**src/rtl/green_interp_pipe_if.sv**
```systemverilog
// ---------------------------------------------------------------------------
// green_interp_pipe_if
// Streaming bundle for the pipelined green interpolator.
//   in_valid / in_ready     : window handshake (ready driven by the pipe)
//   in_is_green             : centre pixel is a green site
//   p_m2_p0 .. p_p2_p0      : vertical taps N2, N1, S1, S2
//   p_p0_m2 .. p_p0_p2      : horizontal taps W2, W1, E1, E2
//   p_p0_p0                 : centre tap C
//   dir_th                  : direction threshold, travels with the window
//   out_valid / out_ready   : result handshake (valid driven by the pipe)
//   green                   : interpolated green result
// Modports: master = window source / result sink, slave = the pipe.
// ---------------------------------------------------------------------------
interface green_interp_pipe_if #(
    parameter int PW   = 12,
    parameter int TH_W = 8
);
    logic            in_valid;
    logic            in_ready;
    logic            in_is_green;
    logic [PW-1:0]   p_m2_p0;
    logic [PW-1:0]   p_m1_p0;
    logic [PW-1:0]   p_p1_p0;
    logic [PW-1:0]   p_p2_p0;
    logic [PW-1:0]   p_p0_m2;
    logic [PW-1:0]   p_p0_m1;
    logic [PW-1:0]   p_p0_p1;
    logic [PW-1:0]   p_p0_p2;
    logic [PW-1:0]   p_p0_p0;
    logic [TH_W-1:0] dir_th;
    logic            out_valid;
    logic            out_ready;
    logic [PW-1:0]   green;

    modport master (
        output in_valid, in_is_green,
        output p_m2_p0, p_m1_p0, p_p1_p0, p_p2_p0,
        output p_p0_m2, p_p0_m1, p_p0_p1, p_p0_p2, p_p0_p0,
        output dir_th, out_ready,
        input  in_ready, out_valid, green
    );

    modport slave (
        input  in_valid, in_is_green,
        input  p_m2_p0, p_m1_p0, p_p1_p0, p_p2_p0,
        input  p_p0_m2, p_p0_m1, p_p0_p1, p_p0_p2, p_p0_p0,
        input  dir_th, out_ready,
        output in_ready, out_valid, green
    );
endinterface

```
**src/rtl/green_interp_pipe.sv**
```systemverilog
// ---------------------------------------------------------------------------
// green_interp_pipe
// Three-stage pipelined Hamilton-Adams green interpolator for a Bayer CFA.
// Takes a 9-tap cross window, forms horizontal and vertical estimates, picks
// a direction from the gradients (or blends on a near-tie) and clamps the
// result to the pixel range. Green sites pass the centre tap through.
//
// Ports:
//   clk, rst        : clock, asynchronous active-high reset
//   bus (slave)     : window/result streaming bundle (green_interp_pipe_if)
//   cnt_clr         : synchronous clear of the decision counters
//   cnt_h/v/b       : counts of delivered H / V / blended decisions
//
// Optional feature: define GREEN_INTERP_STATS_EN to build the saturating
// decision counters. Without it the counter outputs are constant zero and
// cnt_clr has no effect.
// ---------------------------------------------------------------------------
module green_interp_pipe #(
    parameter int PW    = 12,
    parameter int TH_W  = 8,
    parameter int CNT_W = 16
) (
    input  logic                 clk,
    input  logic                 rst,
    green_interp_pipe_if.slave   bus,
    input  logic                 cnt_clr,
    output logic [CNT_W-1:0]     cnt_h,
    output logic [CNT_W-1:0]     cnt_v,
    output logic [CNT_W-1:0]     cnt_b
);
    localparam int SW = PW + 1;                          // neighbour pair sums
    localparam int LW = PW + 3;                          // Laplacian terms (signed)
    localparam int NW = PW + 4;                          // 4x estimates (signed)
    localparam int CW = ((LW > TH_W) ? LW : TH_W) + 1;   // gradient compare width

    typedef enum logic [1:0] {
        SEL_H = 2'd0,
        SEL_V = 2'd1,
        SEL_B = 2'd2
    } sel_t;

    // Whole pipe advances together; a full output stage blocks everything.
    logic en;

    // Stage 1
    logic            v1_q, v1_d, g1_q, g1_d;
    logic [PW-1:0]   c1_q, c1_d;
    logic [TH_W-1:0] th1_q, th1_d;
    logic [SW-1:0]   sh1_q, sh1_d, sv1_q, sv1_d;
    logic [LW-1:0]   lh1_q, lh1_d, lv1_q, lv1_d;
    logic [PW-1:0]   ah1_q, ah1_d, av1_q, av1_d;
    // Stage 2
    logic            v2_q, v2_d, g2_q, g2_d;
    logic [PW-1:0]   c2_q, c2_d;
    logic [NW-1:0]   nh2_q, nh2_d, nv2_q, nv2_d;
    sel_t            sel2_q, sel2_d;
    // Stage 3 (output)
    logic            out_valid_q, out_valid_d;
    logic [PW-1:0]   green_q, green_d;

    // Combinational datapath values
    logic [LW-1:0]   dh_c, dv_c;
    logic [CW-1:0]   dhw_c, dvw_c, thw_c;
    sel_t            sel_c;
    logic [PW-1:0]   gh_c, gv_c, res_c;
    logic [PW:0]     blend_c;

    function automatic logic [LW-1:0] abs_lw(input logic [LW-1:0] x);
        return x[LW-1] ? (~x + LW'(1)) : x;
    endfunction

    // floor(n/4) then clamp to [0, 2^PW-1]
    function automatic logic [PW-1:0] shift_clamp(input logic [NW-1:0] n);
        logic [NW-1:0] q;
        q = {{2{n[NW-1]}}, n[NW-1:2]};
        if (q[NW-1])
            return '0;
        else if (|q[NW-2:PW])
            return '1;
        else
            return q[PW-1:0];
    endfunction

    assign en            = bus.out_ready | ~out_valid_q;
    assign bus.in_ready  = en;
    assign bus.out_valid = out_valid_q;
    assign bus.green     = green_q;

    always_comb begin
        // Stage 2 gradients: first-derivative plus |Laplacian| per direction.
        dh_c  = {3'b000, ah1_q} + abs_lw(lh1_q);
        dv_c  = {3'b000, av1_q} + abs_lw(lv1_q);
        dhw_c = CW'(dh_c);
        dvw_c = CW'(dv_c);
        thw_c = CW'(th1_q);
        if ((dhw_c + thw_c) < dvw_c)
            sel_c = SEL_H;
        else if ((dvw_c + thw_c) < dhw_c)
            sel_c = SEL_V;
        else
            sel_c = SEL_B;

        // Stage 3 estimates and final pick
        gh_c    = shift_clamp(nh2_q);
        gv_c    = shift_clamp(nv2_q);
        blend_c = {1'b0, gh_c} + {1'b0, gv_c} + (PW+1)'(1);
        case (sel2_q)
            SEL_H:   res_c = gh_c;
            SEL_V:   res_c = gv_c;
            default: res_c = blend_c[PW:1];
        endcase
    end

    always_comb begin
        v1_d        = v1_q;
        g1_d        = g1_q;
        c1_d        = c1_q;
        th1_d       = th1_q;
        sh1_d       = sh1_q;
        sv1_d       = sv1_q;
        lh1_d       = lh1_q;
        lv1_d       = lv1_q;
        ah1_d       = ah1_q;
        av1_d       = av1_q;
        v2_d        = v2_q;
        g2_d        = g2_q;
        c2_d        = c2_q;
        nh2_d       = nh2_q;
        nv2_d       = nv2_q;
        sel2_d      = sel2_q;
        out_valid_d = out_valid_q;
        green_d     = green_q;
        if (en) begin
            v1_d  = bus.in_valid;
            g1_d  = bus.in_is_green;
            c1_d  = bus.p_p0_p0;
            th1_d = bus.dir_th;
            sh1_d = {1'b0, bus.p_p0_m1} + {1'b0, bus.p_p0_p1};
            sv1_d = {1'b0, bus.p_m1_p0} + {1'b0, bus.p_p1_p0};
            // Modular subtraction in LW bits gives the correct two's-complement value.
            lh1_d = {2'b00, bus.p_p0_p0, 1'b0} - {3'b000, bus.p_p0_m2} - {3'b000, bus.p_p0_p2};
            lv1_d = {2'b00, bus.p_p0_p0, 1'b0} - {3'b000, bus.p_m2_p0} - {3'b000, bus.p_p2_p0};
            ah1_d = (bus.p_p0_m1 >= bus.p_p0_p1) ? (bus.p_p0_m1 - bus.p_p0_p1)
                                                 : (bus.p_p0_p1 - bus.p_p0_m1);
            av1_d = (bus.p_m1_p0 >= bus.p_p1_p0) ? (bus.p_m1_p0 - bus.p_p1_p0)
                                                 : (bus.p_p1_p0 - bus.p_m1_p0);

            v2_d   = v1_q;
            g2_d   = g1_q;
            c2_d   = c1_q;
            nh2_d  = {2'b00, sh1_q, 1'b0} + {lh1_q[LW-1], lh1_q};
            nv2_d  = {2'b00, sv1_q, 1'b0} + {lv1_q[LW-1], lv1_q};
            sel2_d = sel_c;

            out_valid_d = v2_q;
            green_d     = g2_q ? c2_q : res_c;
        end
    end

    always_ff @(posedge clk or posedge rst) begin
        if (rst) begin
            v1_q        <= 1'b0;
            g1_q        <= 1'b0;
            c1_q        <= '0;
            th1_q       <= '0;
            sh1_q       <= '0;
            sv1_q       <= '0;
            lh1_q       <= '0;
            lv1_q       <= '0;
            ah1_q       <= '0;
            av1_q       <= '0;
            v2_q        <= 1'b0;
            g2_q        <= 1'b0;
            c2_q        <= '0;
            nh2_q       <= '0;
            nv2_q       <= '0;
            sel2_q      <= SEL_B;
            out_valid_q <= 1'b0;
            green_q     <= '0;
        end else begin
            v1_q        <= v1_d;
            g1_q        <= g1_d;
            c1_q        <= c1_d;
            th1_q       <= th1_d;
            sh1_q       <= sh1_d;
            sv1_q       <= sv1_d;
            lh1_q       <= lh1_d;
            lv1_q       <= lv1_d;
            ah1_q       <= ah1_d;
            av1_q       <= av1_d;
            v2_q        <= v2_d;
            g2_q        <= g2_d;
            c2_q        <= c2_d;
            nh2_q       <= nh2_d;
            nv2_q       <= nv2_d;
            sel2_q      <= sel2_d;
            out_valid_q <= out_valid_d;
            green_q     <= green_d;
        end
    end

`ifdef GREEN_INTERP_STATS_EN
    // Decision and site type of the word sitting in the output stage.
    logic g3_q, g3_d;
    sel_t sel3_q, sel3_d;
    logic fire;
    logic [2:0][CNT_W-1:0] cnt_all;

    always_comb begin
        g3_d   = g3_q;
        sel3_d = sel3_q;
        if (en) begin
            g3_d   = g2_q;
            sel3_d = sel2_q;
        end
    end

    always_ff @(posedge clk or posedge rst) begin
        if (rst) begin
            g3_q   <= 1'b0;
            sel3_q <= SEL_B;
        end else begin
            g3_q   <= g3_d;
            sel3_q <= sel3_d;
        end
    end

    // Count on delivery, not on acceptance, so stalled words count once.
    assign fire = out_valid_q & bus.out_ready & ~g3_q;

    for (genvar gi = 0; gi < 3; gi++) begin : g_cnt
        logic [CNT_W-1:0] cnt_q, cnt_d;
        always_comb begin
            cnt_d = cnt_q;
            if (cnt_clr)
                cnt_d = '0;
            else if (fire && (sel3_q == sel_t'(gi)) && (cnt_q != '1))
                cnt_d = cnt_q + CNT_W'(1);
        end
        always_ff @(posedge clk or posedge rst) begin
            if (rst)
                cnt_q <= '0;
            else
                cnt_q <= cnt_d;
        end
        assign cnt_all[gi] = cnt_q;
    end

    assign cnt_h = cnt_all[0];
    assign cnt_v = cnt_all[1];
    assign cnt_b = cnt_all[2];
`else
    logic unused_cnt_clr;
    assign unused_cnt_clr = cnt_clr;
    assign cnt_h = '0;
    assign cnt_v = '0;
    assign cnt_b = '0;
`endif

endmodule

```
**src/flat_wrapper.sv**
```systemverilog
// flat-port wrapper written by rule: the top's interface ports become plain ports
module green_interp_pipe_flat 
#(
    parameter int PW    = 12,
    parameter int TH_W  = 8,
    parameter int CNT_W = 16
)
  (clk, rst, cnt_clr, cnt_h, cnt_v, cnt_b, bus_in_valid, bus_in_is_green, bus_p_m2_p0, bus_p_m1_p0, bus_p_p1_p0, bus_p_p2_p0, bus_p_p0_m2, bus_p_p0_m1, bus_p_p0_p1, bus_p_p0_p2, bus_p_p0_p0, bus_dir_th, bus_out_ready, bus_in_ready, bus_out_valid, bus_green);
  green_interp_pipe_if #(.PW(PW), .TH_W(TH_W)) bus_i ();
  input  logic clk;
  input  logic rst;
  input  logic cnt_clr;
  output logic [CNT_W-1:0] cnt_h;
  output logic [CNT_W-1:0] cnt_v;
  output logic [CNT_W-1:0] cnt_b;
  input wire logic [$bits(bus_i.in_valid)-1:0] bus_in_valid;
  input wire logic [$bits(bus_i.in_is_green)-1:0] bus_in_is_green;
  input wire logic [$bits(bus_i.p_m2_p0)-1:0] bus_p_m2_p0;
  input wire logic [$bits(bus_i.p_m1_p0)-1:0] bus_p_m1_p0;
  input wire logic [$bits(bus_i.p_p1_p0)-1:0] bus_p_p1_p0;
  input wire logic [$bits(bus_i.p_p2_p0)-1:0] bus_p_p2_p0;
  input wire logic [$bits(bus_i.p_p0_m2)-1:0] bus_p_p0_m2;
  input wire logic [$bits(bus_i.p_p0_m1)-1:0] bus_p_p0_m1;
  input wire logic [$bits(bus_i.p_p0_p1)-1:0] bus_p_p0_p1;
  input wire logic [$bits(bus_i.p_p0_p2)-1:0] bus_p_p0_p2;
  input wire logic [$bits(bus_i.p_p0_p0)-1:0] bus_p_p0_p0;
  input wire logic [$bits(bus_i.dir_th)-1:0] bus_dir_th;
  input wire logic [$bits(bus_i.out_ready)-1:0] bus_out_ready;
  output wire logic [$bits(bus_i.in_ready)-1:0] bus_in_ready;
  output wire logic [$bits(bus_i.out_valid)-1:0] bus_out_valid;
  output wire logic [$bits(bus_i.green)-1:0] bus_green;
  assign bus_i.in_valid = bus_in_valid;
  assign bus_i.in_is_green = bus_in_is_green;
  assign bus_i.p_m2_p0 = bus_p_m2_p0;
  assign bus_i.p_m1_p0 = bus_p_m1_p0;
  assign bus_i.p_p1_p0 = bus_p_p1_p0;
  assign bus_i.p_p2_p0 = bus_p_p2_p0;
  assign bus_i.p_p0_m2 = bus_p_p0_m2;
  assign bus_i.p_p0_m1 = bus_p_p0_m1;
  assign bus_i.p_p0_p1 = bus_p_p0_p1;
  assign bus_i.p_p0_p2 = bus_p_p0_p2;
  assign bus_i.p_p0_p0 = bus_p_p0_p0;
  assign bus_i.dir_th = bus_dir_th;
  assign bus_i.out_ready = bus_out_ready;
  assign bus_in_ready = bus_i.in_ready;
  assign bus_out_valid = bus_i.out_valid;
  assign bus_green = bus_i.green;
  green_interp_pipe #(.PW(PW), .TH_W(TH_W), .CNT_W(CNT_W)) u_core (.clk(clk), .rst(rst), .bus(bus_i), .cnt_clr(cnt_clr), .cnt_h(cnt_h), .cnt_v(cnt_v), .cnt_b(cnt_b));
endmodule
```
**config.mk**
```make
export PLATFORM = asap7
export DESIGN_NAME = green_interp_pipe_flat
export DESIGN_NICKNAME = d
export VERILOG_FILES = /design/src/rtl/green_interp_pipe_if.sv /design/src/rtl/green_interp_pipe.sv /design/src/flat_wrapper.sv
export SDC_FILE = /design/constraint.sdc
export NUM_CORES = 1
export LEC_CHECK = 0
export BUFFER_PORTS_ARGS = -buffer_cell BUFx2_ASAP7_75t_R
export CAP_MARGIN = 10
export CORE_MARGIN = 1
export CORE_UTILIZATION = 29
export CORNER = TC
export DETAILED_ROUTE_END_ITERATION = 10
export HOLD_SLACK_MARGIN = 6.0
export MAX_ROUTING_LAYER = M5
export PLACE_DENSITY = 0.48
export SYNTH_ARGS = -nofsm -noshare
export SYNTH_HDL_FRONTEND = slang
export SYNTH_SLANG_ARGS = --single-unit
```
**constraint.sdc**
```tcl
# times in ps, capacitances in fF
create_clock -name clk -period 810 [get_ports clk]
set_input_delay 162 -clock clk [delete_from_list [all_inputs] [get_ports clk]]
set_output_delay 162 -clock clk [all_outputs]
set_load 0.5 [all_outputs]
```
Word-level counts from Yosys, hierarchy flattened
Index checks and enable logic that the tools add are counted.

word-level totals
  register bits after elaboration = 163
  word-level logic and storage cells = 62
  output and inout bits = 62

operators by class
  muxes and demuxes = 12
  add/sub/neg operators = 20
  equality and inequality tests = 1
  magnitude comparators = 4
  reductions and logical operators = 3
  bitwise operators = 4

operator list
  operator                                              number
  2-to-1 mux 12 bit                                     7
  subtractor 12 bit                                     4
  adder 12 x 12 -> 13 bit                               3
  adder 15 x 15 -> 16 bit                               2
  adder 15 x 8 -> 16 bit                                2
  < comparator 16 x 15 -> 1 bit                         2
  adder 12 x 15 -> 15 bit                               2
  adder 15 x 1 -> 15 bit (second input constant)        2
  2-to-1 mux 15 bit                                     2
  inverter 15 bit                                       2
  subtractor 15 x 12 -> 15 bit                          2
  subtractor 13 x 12 -> 14 bit                          2
  greater-or-equal comparator 12 bit                    2
  one-hot mux 12 bit (2 select lines)                   1
  adder 13 x 1 -> 13 bit (second input constant)        1
  2-to-1 mux 2 bit                                      2
  OR reduction 2 bit                                    2
  equality test 2 x 1 -> 1 bit (second input constant)  1
  zero test 2 bit                                       1
  inverter 1 bit                                        1
  OR 1 bit                                              1

Depth between registers and ports, before layout
Gate-level depths: netlist of the first run.

  word-level depth = 8
  depth in mapped cells = 23

Worst setup path after synthesis of the first run
OpenSTA, ideal clock, no wires.

  path kind = flip-flop to flip-flop
  start = reg u_core.lh1_q[13]
  end = reg u_core.sel2_q[1]
  stages on the path, launching flop included = 24
  clock period less this slack = 770.1 ps
  arrival = 742.5 ps
  data required time = 782.5 ps
  slack = 39.9 ps
  setup time = 27.5 ps
  path through = DFFASRHQNx1 BUFx3 BUFx2 OAI21x1 AND2x2 FAx1 INVx1 FAx1 INVx1 FAx1 FAx1 INVx1 AND3x1 AO21x1 OA33x2 MAJx2 MAJx2 MAJx3 OR3x1 AO21x1 AO32x1 AO221x1 AO32x1 OAI22x1

on the way
  cells in the longest elaborated chain, start to end = 7
  elaborated cells between the ends (all ways) = 9
  classes of those cells = 3 x add/sub; 2 x order compare; 3 x mux; 1 x bitwise

ends and longest elaborated chain
  item                                                                            line                                              text
  start, declared                                                                 green_interp_pipe.sv:50                           logic [LW-1:0] lh1_q, lh1_d, lv1_q, lv1_d;
  start signal, assigned                                                          green_interp_pipe.sv:187                          lh1_q <= lh1_d;
  inverter 15 bit                                                                 green_interp_pipe.sv:69                           return x[LW-1] ? (~x + LW'(1)) : x;
  adder 15 x 1 -> 15 bit                                                          green_interp_pipe.sv:69
  2-to-1 mux 15 bit *                                                             green_interp_pipe.sv:69
  adder 12 x 15 -> 15 bit *                                                       green_interp_pipe.sv:91                           dh_c = {3'b000, ah1_q} + abs_lw(lh1_q);
  adder 15 x 8 -> 16 bit / < comparator 16 x 15 -> 1 bit (equally long branches)  green_interp_pipe.sv:96, green_interp_pipe.sv:98
  < comparator 16 x 15 -> 1 bit / 2-to-1 mux 2 bit (equally long branches)        green_interp_pipe.sv:96, green_interp_pipe.sv:98
  2-to-1 mux 2 bit *                                                              green_interp_pipe.sv:96                           if ((dhw_c + thw_c) < dvw_c)
  end signal, assigned                                                            green_interp_pipe.sv:196                          sel2_q <= sel2_d;
  end, declared                                                                   green_interp_pipe.sv:56                           sel_t sel2_q, sel2_d;

Every way passes the cells marked *; elsewhere a longest branch is shown, timed or not.
A chain may end at the register's enable or synchronous reset.

Worst setup path in the final report of the first run
Ends and elaborated chain as after synthesis.

==> reports/metrics.yaml, run 1 <==
outcome:
  status: "complete, no violations"
cells_and_area:
  layout-drive-gt1-share_pct: 41.91
  num-nets-final: 2310
  layout_commonest_cell: "INVx1"
  fin_util_pct: 32.59
  mostFrequentLayoutCells: "INVx1, MAJx2, AO21x1"
  fillCellCount: 4062
  area_growth_pct: 11.57
  diodes: 0
logic_synthesis:
  ys_async_sr_fraction_pct: 100.0
  yosysWarnings: 1
  yosys_most_used_dff: "DFFASRHQNx1"
  synth_cell_type_count: 50
  seq_area_frac_synth_pct: 24.01
  synthCells: 1899
  syn_avg_cell_area_um2: 0.1289
  synth-seq-cells: 155
  synth_area_um2: 244.7
setup_path:
  r2r-end: "u_core.sel2_q[1]"
  endpoint_kind: "register"
  cpMostUsedCell: "FAx1"
  cpLargestDelayFamily: "adder cells"
  worstRegToRegCells: 23
  start_kind: "register"
  worstPathCellList: "BUFx3 -> OAI21x1 -> AND2x2 -> FAx1 -> BUFx3 -> INVx1 -> FAx1 -> INVx1 -> FAx1 -> FAx1 -> INVx1 -> AND3x1 -> AO21x1 -> OA33x2 -> MAJx2 -> MAJx2 -> MAJx3 -> OR3x1 -> AO21x1 -> AO32x1 -> AO221x1 -> AO32x1 -> OAI22x1"
  path_max_fanout: 6
  crit_required_ps: 870
  slowest_delay_ps: 73
  path_buf_inv: 5
  worstSetupPathType: "reg2reg"
  r2r_start: "u_core.lh1_q[13]"
  rrSetupSlack_ps: 33
  slowest_stage: "DFFASRHQNx1"
  cp.arrival_ps: 837
pwr:
  p_seq_share_pct: 15.5
  p_sw_share_pct: 44.04
  power_density_nw_per_um2: 11090
  p_comb_share_pct: 74.9
  p_leak_nw: 178.9
  clkPwrFrac_pct: 9.6
  p_switching_mw: 1.334
  internal_power_mw: 1.695
  peakVddDrop_mv: 4.111
timing:
  fmax_mhz: 1287
  finalCriticalPeriod_ps: 776.8
  clock_skew_ps: 11.50
  worstMarginPinSlew_ps: 237.0
  max_slew_margin_pct: 25.95
  finalCritPeriodShare_pct: 95.90
  final.setup.worst_slack_ps: 33.19
  hold_viol_final: 0
  rsz0062_at_grt: "false"
  setup_violations: 0
  fin_setup_tns_ps: 0
  whs_ps: 54.96
  drv_slew: 0
placed_design:
  io_buffer_count: 134
  gp_congestion: 0.6160
  pre_cts_slack_ps: -3.558
  dp_hpwl_mm: 4.995
cts:
  cts_root_buf: "BUFx8"
  cts_resized: 0
  cts_tree: "done"
  clkTransAtPathRegs_ps: 15
  clk_latency_ps: 88
  cts_buffers: 17
  cts_max_level: 4
  cts_sinks: 155
  cts_setup_buffers: 0
  holdBufCountCts: 0
  clk_path_buf_depth: 2
routing:
  wl_mm: 6.135
  via_per_inst: 7.082
  drtPass1Iterations: 4
  dr_wl_m3_mm: 3.020
  drtIter0Drc: 331
  drcViolationCount: 0
  wirelength_m2_mm: 2.641
  dr_total_vias: 17140
  wl_m4_um: 299
  wl_per_cell_um: 2.535
  detail-route-antenna-nets: 0
floorplan:
  initial_core_util_pct: 29.21
  rows: 107
  core-area_um2: 837.8
  die_w_um: 31.05
  pin_count: 184
  die_area_um2: 963.9
  die_h_um: 31.05
global_route:
  grt_pass1_wl_mm: 9.064
  grt_max_degree: 109
  grt_pass1_vias: 15660
  overflow: 0
  track_usage_pct: 9.954
job:
  max_cap_violations: 0
worst_hold_path:
  holdCritPathClass: "reg2reg"
  min_to: "u_core.bus.out_valid"
  min_from: "u_core.v2_q"
  hold_depth: 1
-- area by class of cell --
cell class              instances  area [um2]  area share (%)
tie cells                     203       8.879           3.252
repair buffers                169       13.41           4.913
clock buffers                  17       5.307           1.944
flip-flops and latches        155       58.76           21.52
well taps                     268       7.815           2.862
clock inverters                15       4.257           1.559
inverters                     214       9.448           3.461
multi-input cells            1379       165.1           60.49
-- flip-flops by register name (all words and copies together) (netlist names) --
signal,cells
u_core.lv1_q,14
u_core.ah1_q,12
u_core.nv2_q,14
u_core.g1_q,1
u_core.g2_q,1
u_core.sv1_q,12
u_core.th1_q,8
u_core.sel2_q,2
u_core.bus.out_valid,1
u_core.bus.green,12
u_core.nh2_q,14
u_core.sh1_q,12
u_core.v2_q,1
u_core.c2_q,12
u_core.av1_q,12
u_core.lh1_q,14
u_core.c1_q,12
u_core.v1_q,1
-- power by group through the flow --
stage               Clock (mW)  Combinational, mW  Sequential, mW
floorplan                    0               2.09           0.406
global placement             0               2.24           0.473
detailed placement           0               2.26           0.473
CTS                      0.296               2.27           0.469
global route             0.304               2.37           0.476
finish                   0.291               2.27           0.468
-- synth_stat cells, types with 6 or more instances --
| cell | number | area (um2) |
|---|---|---|
| INVx1 | 214 | 9.360 |
| MAJx2 | 197 | 25.85 |
| AO21x1 | 195 | 17.06 |
| XNOR2x2 | 160 | 25.66 |
| DFFASRHQNx1 | 155 | 58.76 |
| BUFx2 | 137 | 9.987 |
| AND2x2 | 119 | 10.41 |
| NAND2x1 | 83 | 7.261 |
| NOR2x1 | 82 | 7.173 |
| XOR2x2 | 62 | 9.944 |
| OA21x2 | 57 | 5.817 |
| FAx1 | 49 | 10.00 |
| AND3x1 | 39 | 3.412 |
| AOI21x1 | 39 | 4.549 |
| OR2x2 | 39 | 3.412 |
| OAI21x1 | 32 | 3.732 |
| OR3x1 | 31 | 2.712 |
| OA211x2 | 28 | 3.266 |
| AO221x1 | 22 | 3.208 |
| AND4x1 | 19 | 1.939 |
| OR4x1 | 19 | 1.939 |
| NAND3x1 | 13 | 2.085 |
| AOI211x1 | 12 | 2.100 |
| AOI22x1 | 9 | 1.312 |
| AO32x1 | 8 | 0.9331 |
| AO211x2 | 7 | 1.633 |
| AO31x2 | 7 | 1.633 |
| AND5x1 | 6 | 0.6998 |
-- worst max path at each step --
stage	startpoint	to	slack (ps)	depth (start not counted)
floorplan	u_core.lh1_q[13]	u_core.sel2_q[1]	40	23
global placement	bus_p_p0_m2[0]	u_core.lh1_q[12]	-4	22
detailed placement	bus_p_p0_m2[0]	u_core.lh1_q[12]	-4	22
CTS	u_core.lh1_q[13]	u_core.sel2_q[1]	3	21
global route	u_core.lh1_q[13]	u_core.sel2_q[1]	3	23
finish	u_core.lh1_q[13]	u_core.sel2_q[1]	33	23
-- through the flow --
| stage | cells | power (mW) | instance area (um2) |
|---|---|---|---|
| final | 2420 | 3.029 | 273.0 |
| after global routing | 2420 | 3.154 | 273.0 |
| after CTS | 2410 | 3.031 | 271.8 |
| after detailed placement | 2378 | 2.736 | 262.2 |
| after global placement | 2378 | 2.717 | 262.2 |
| after floorplan | 2100 | 2.493 | 253.5 |
-- logic make-up after synthesis --
kind of cell | synth area share [%]
buffers and inverters | 8.467
AOI/OAI and AO/OA | 20.15
DFF | 24.01
xor gates and xnor gates | 14.91
and+or+nand+nor | 17.72
other | 0.03575
adders and majority gates | 14.71
-- per-layer routing --
| layer | vias up | global-route usage, % | part of all wire [%] |
|---|---|---|---|
| M7 | - | - | 0 |
| M5 | 0 | 1.738 | 2.8 |
| M1 | 6513 | - | - |
| M3 | 658 | 15.57 | 49 |
| M2 | 9837 | 18.17 | 43 |
| M6 | 0 | - | 0 |
| M4 | 131 | 1.691 | 4.9 |
Power figures use the tool's default switching activity.
==> run 2, diff against run 1 <==
Settings changed: CORE_UTILIZATION 29 to 50, PLACE_DENSITY 0.48 to 0.72.
Clock period 810 ps to 960 ps, I/O delays scaled along.
==> run 2 against run 1 <==
Clock skew decreased by 2.9 ps; first-iteration DRC count is 28% higher; critical path depth shrank 4; fmax shrank 6.8%; global-route usage is 3.2 points higher; count of clock-buffer cells in the layout grew 2; sequential power down 15%; flip-flop and latch count unchanged; core utilization rose by 22 points; cell count decreased by 5.6%; via count shrank 1.5%.
==> reports/metrics.yaml, run 2 (synthesis results as in run 1) <==
outcome:
  status: "complete, no violations"
pwr:
  internal_power_mw: 1.412
  power_density_nw_per_um2: 9371
  p_sw_share_pct: 43.27
  p_seq_share_pct: 16.0
  clkPwrFrac_pct: 9.3
  p_leak_nw: 174.6
  peakVddDrop_mv: 4.067
  p_switching_mw: 1.077
  p_comb_share_pct: 74.7
timing:
  fin_setup_tns_ps: 0
  drv_slew: 0
  setup_violations: 0
  rsz0062_at_grt: "false"
  fmax_mhz: 1199
  finalCritPeriodShare_pct: 86.85
  max_slew_margin_pct: 7.455
  worstMarginPinSlew_ps: 296.1
  finalCriticalPeriod_ps: 833.8
  clock_skew_ps: 8.601
  hold_viol_final: 0
routing:
  via_per_inst: 7.389
  wl_per_cell_um: 2.134
  wl_m4_um: 353
  wl_mm: 4.876
  detail-route-antenna-nets: 0
  drtPass1Iterations: 4
  drcViolationCount: 0
  dr_wl_m3_mm: 2.634
  wirelength_m2_mm: 1.731
  drtIter0Drc: 425
  dr_total_vias: 16890
cts:
  cts_max_level: 4
  cts_setup_buffers: 0
  cts_buffers: 17
  clkTransAtPathRegs_ps: 16
  cts_sinks: 155
  cts_resized: 0
  cts_tree: "done"
  holdBufCountCts: 0
  clk_latency_ps: 83
  clk_path_buf_depth: 2
  cts_root_buf: "BUFx8"
setup_path:
  worstSetupPathType: "reg2reg"
  rrSetupSlack_ps: 126
  r2r-end: "u_core.sel2_q[1]"
  start_kind: "register"
  path_max_fanout: 10
  cp.arrival_ps: 886
  crit_required_ps: 1012
  r2r_start: "u_core.lv1_q[0]"
  endpoint_kind: "register"
  worstRegToRegCells: 19
global_route:
  grt_pass1_vias: 15740
  overflow: 0
  grt.m2_usage_pct: 21.82
  m4_usage_pct: 1.806
  busiest_layer: "M3"
  track_usage_pct: 13.13
  grt_max_degree: 110
  use_m3_pct: 22.72
  grt_pass1_wl_mm: 7.720
cells_and_area:
  mostFrequentLayoutCells: "INVx1, MAJx2, AO21x1"
  layout-drive-gt1-share_pct: 41.12
  area_growth_pct: 8.544
  num-nets-final: 2281
  fin_util_pct: 54.99
  layout_commonest_cell: "INVx1"
  diodes: 0
worst_hold_path:
  hold_depth: 1
  holdCritPathClass: "reg2reg"
  min_from: "u_core.v2_q"
  min_to: "u_core.bus.out_valid"
job:
  max_cap_violations: 0
floorplan:
  initial_core_util_pct: 50.66
  die_area_um2: 581.9
  core-area_um2: 483.0
  pin_count: 184
  die_w_um: 24.12
  rows: 81
  die_h_um: 24.12
placed_design:
  dp_hpwl_mm: 3.940
  io_buffer_count: 134
  gp_congestion: 0.6225
## run 2: final cells by class
| cell class | instances | area, um2 |
|---|---|---|
| Clock buffer | 19 | 5.584 |
| Clock inverter | 13 | 2.552 |
| Fill cell | 2544 | 217.4 |
| Inverter | 214 | 9.448 |
| Multi-Input combinational cell | 1379 | 165.1 |
| Sequential cell | 155 | 58.76 |
| Tap cell | 162 | 4.724 |
| Tie cell | 203 | 8.879 |
| Timing Repair Buffer | 140 | 10.53 |
## run 2: layer usage
layer  share of wire (%)  vias to the layer above
M6                     0                        0
M3                    54                      849
M7                     0                        -
M2                    36                     9409
M4                   7.2                      170
M1                     -                     6457
M5                   3.2                        0
## run 2: power by group through the flow
stage	logic, mW	clock network [mW]	registers [mW]
6_report	1.86	0.232	0.398
5_1_grt	1.93	0.240	0.406
4_1_cts	1.86	0.234	0.399
3_5_place_dp	1.85	0	0.402
3_3_place_gp	1.83	0	0.400
2_1_floorplan	1.76	0	0.343
## run 2: metrics by stage
stage	instances	cell area, um2	hold WS (ps)	setup WS, ps	total power, mW
after CTS	2285	265.6	49.44	124.2	2.488
after global placement	2253	257.5	56.92	100.9	2.227
final	2285	265.6	49.78	126.2	2.489
after global routing	2285	265.6	51.57	99.68	2.578
after detailed placement	2253	257.5	56.69	89.52	2.253
after floorplan	2100	253.5	53.22	168.2	2.103
## run 2: worst max-delay path, stage by stage, from the launching register on
cell and delay [ps]:
DFFASRHQNx1 102, OA21x2 43, OR2x2 21, INVx1 12, FAx1 105, FAx1 58
FAx1 53, FAx1 71, AND3x1 40, AO21x1 19, OA33x2 26, MAJx2 27
MAJx2 25, MAJx2 39, AND4x2 51, AND4x1 34, AO21x1 17, AO21x1 24
AOI21x1 14, OAI22x1 15
## run 2: how the worst max path moves through the flow
stage	startpoint	end	slack [ps]	depth (start not counted)
6_report	u_core.lv1_q[0]	u_core.sel2_q[1]	126	19
5_1_grt	u_core.lv1_q[0]	u_core.sel2_q[1]	100	19
4_1_cts	u_core.lv1_q[0]	u_core.sel2_q[1]	124	19
3_5_place_dp	bus_p_p0_p0[0]	u_core.lv1_q[12]	90	21
3_3_place_gp	bus_p_p0_p0[0]	u_core.lv1_q[12]	101	21
2_1_floorplan	bus_p_p0_m2[0]	u_core.lh1_q[12]	168	21
==> run 3, diff against run 2 <==
Settings changed: CAP_MARGIN 10 to 30, GPL_TIMING_DRIVEN set to 0.
Clock period 960 ps to 830 ps, I/O delays scaled along.
==> run 3 against run 2 <==
Non-clock buffer count is 138 higher; clock power increased by 18%; cell area is 4.1% higher; via count grew 6.6%; fmax up 3.3%; hold slack better by 1.7 ps; core utilization increased by 2.3 points; count of clock-buffer cells in the layout fell by 1; cell count grew 6.0%; critical path type unchanged; largest power group unchanged; highest routed layer unchanged.
==> reports/metrics.yaml, run 3 (synthesis results as in run 1) <==
outcome:
  status: "complete, no violations"
placed_design:
  placed_area_um2: 267.9
  io_buffer_count: 120
  dp_hpwl_mm: 4.658
  pre_cts_slack_ps: -11.19
  gp_congestion: 0.6786
cts:
  clk_latency_ps: 85
  cts_sinks: 155
  cts_root_buf: "BUFx8"
  cts_tree: "done"
  clk_path_buf_depth: 2
  clkTransAtPathRegs_ps: 17
  cts_max_level: 4
  cts_buffers: 17
  holdBufCountCts: 0
floorplan:
  pin_count: 184
  initial_core_util_pct: 50.66
  die_area_um2: 581.9
  die_w_um: 24.12
  rows: 81
  core-area_um2: 483.0
  die_h_um: 24.12
cells_and_area:
  num-nets-final: 2419
  layout_commonest_cell: "BUFx2"
  diodes: 0
  area_growth_pct: 13.04
  fin_util_pct: 57.27
  layout-drive-gt1-share_pct: 44.67
  mostFrequentLayoutCells: "BUFx2, INVx1, MAJx2"
  fillCellCount: 2544
  fin_area_um2: 276.6
pwr:
  p_leak_nw: 189.9
  power_density_nw_per_um2: 10730
  peakVddDrop_mv: 5.021
timing:
  worstMarginPinSlew_ps: 134.8
  final.setup.worst_slack_ps: 22.51
  max_slew_margin_pct: 57.88
  finalCriticalPeriod_ps: 807.5
  fin_setup_tns_ps: 0
  clock_skew_ps: 11.81
  finalCritPeriodShare_pct: 97.29
  fmax_mhz: 1238
  hold_viol_final: 0
  setup_violations: 0
  drv_slew: 0
routing:
  dr_total_vias: 18010
  wl_per_cell_um: 2.337
  drcViolationCount: 0
  drtPass1Iterations: 4
  drtIter0Drc: 424
  detail-route-antenna-nets: 0
  wl_mm: 5.663
  via_per_inst: 7.431
global_route:
  overflow: 0
  grt_pass1_wl_mm: 8.620
  track_usage_pct: 15.19
  grt_pass1_vias: 16410
  grt_max_degree: 60
setup_path:
  endpoint_kind: "register"
  crit_required_ps: 887
  path_max_fanout: 10
  cp.arrival_ps: 864
  start_kind: "register"
  worstSetupPathType: "reg2reg"
job:
  max_cap_violations: 0
worst_hold_path:
  holdCritPathClass: "reg2reg"
-- run 3: cell types whose count changed in the layout (fill, tap and decap cells not counted) --
cell | previous run | this run
INVx1 | 212 | 213
BUFx4f | 0 | 3
BUFx24 | 0 | 2
INVx6 | 5 | 3
BUFx3 | 2 | 13
INVx3 | 1 | 2
INVx5 | 2 | 0
INVx8 | 0 | 5
BUFx2 | 135 | 256
INVx4 | 2 | 1
CKINVDCx8 | 1 | 0
-- run 3: final timing paths --
path | start | to | slack (ps) | cells after the start
setup / recovery | u_core.lh1_q[13] | u_core.sel2_q[1] | 23 | 24
hold / removal | u_core.v2_q | u_core.bus.out_valid | 51 | 1
setup reg to reg | u_core.lh1_q[13] | u_core.sel2_q[1] | 23 | 24
hold reg to reg | u_core.v2_q | u_core.bus.out_valid | 51 | 1
max in group asynchronous | rst | u_core.av1_q[2] | 596 | 3
min in group asynchronous | rst | u_core.bus.green[10] | 102 | 2
-- run 3: timing repair --
item	CTS	global route
setup endpoints to repair	1	2
setup buffers	1	6
gates cloned	0	0
gates resized for setup	0	1
pin swaps	1	3
-- run 3: layout make-up --
class,instances,area (um2),area share (%)
clock buffer,18,5.511,1.992
multi-input combinational,1379,165.1,59.70
tap,162,4.724,1.708
buffer,149,11.37,4.111
clock inverter,14,2.595,0.9382
tie,203,8.879,3.210
inverter,214,9.404,3.400
sequential,155,58.76,21.24
timing repair buffer,129,10.24,3.700
-- run 3: power by group --
group	internal [mW]	leakage, nW	switching (mW)	total, mW
sequential	0.333	27.6	0.0709	0.404
clock	0.154	11.0	0.119	0.274
combinational	1.19	151	1.10	2.29
total	1.68	190	1.29	2.97
-- run 3: worst max-delay path: stages (launching register included) --
cell and delay [ps]:
DFFASRHQNx1 66, BUFx3 35, BUFx3 36, OAI21x1 19, AND2x2 28, FAx1 50
BUFx3 27, INVx1 14, FAx1 20, INVx1 20, FAx1 36, FAx1 51
INVx1 21, AND3x1 21, AO21x1 21, OA33x2 37, MAJx2 32, MAJx2 30
MAJx3 43, OR3x1 38, AO21x1 23, AO32x1 28, AO221x1 30, AO32x1 35
OAI22x1 17
-- run 3: routing by layer --
layer  share of wire (%)  track usage (%)  wire [um]  up-vias
M1                     -                -          -     6734
M2                    34            25.80       1930    10010
M3                    52            25.45       2950     1074
M4                    10            2.269        589      192
M5                   3.4            2.962        192        0
M6                     0                -          0        0
M7                     0                -          0        -
-- run 3: metrics by stage --
stage               hold WS, ps  power (mW)  std cells
floorplan                 53.22       2.433       2100
global placement          56.15       2.642       2382
detailed placement        56.81       2.666       2384
CTS                       52.89       2.944       2417
global route              54.64       3.067       2423
finish                    51.47       2.967       2423
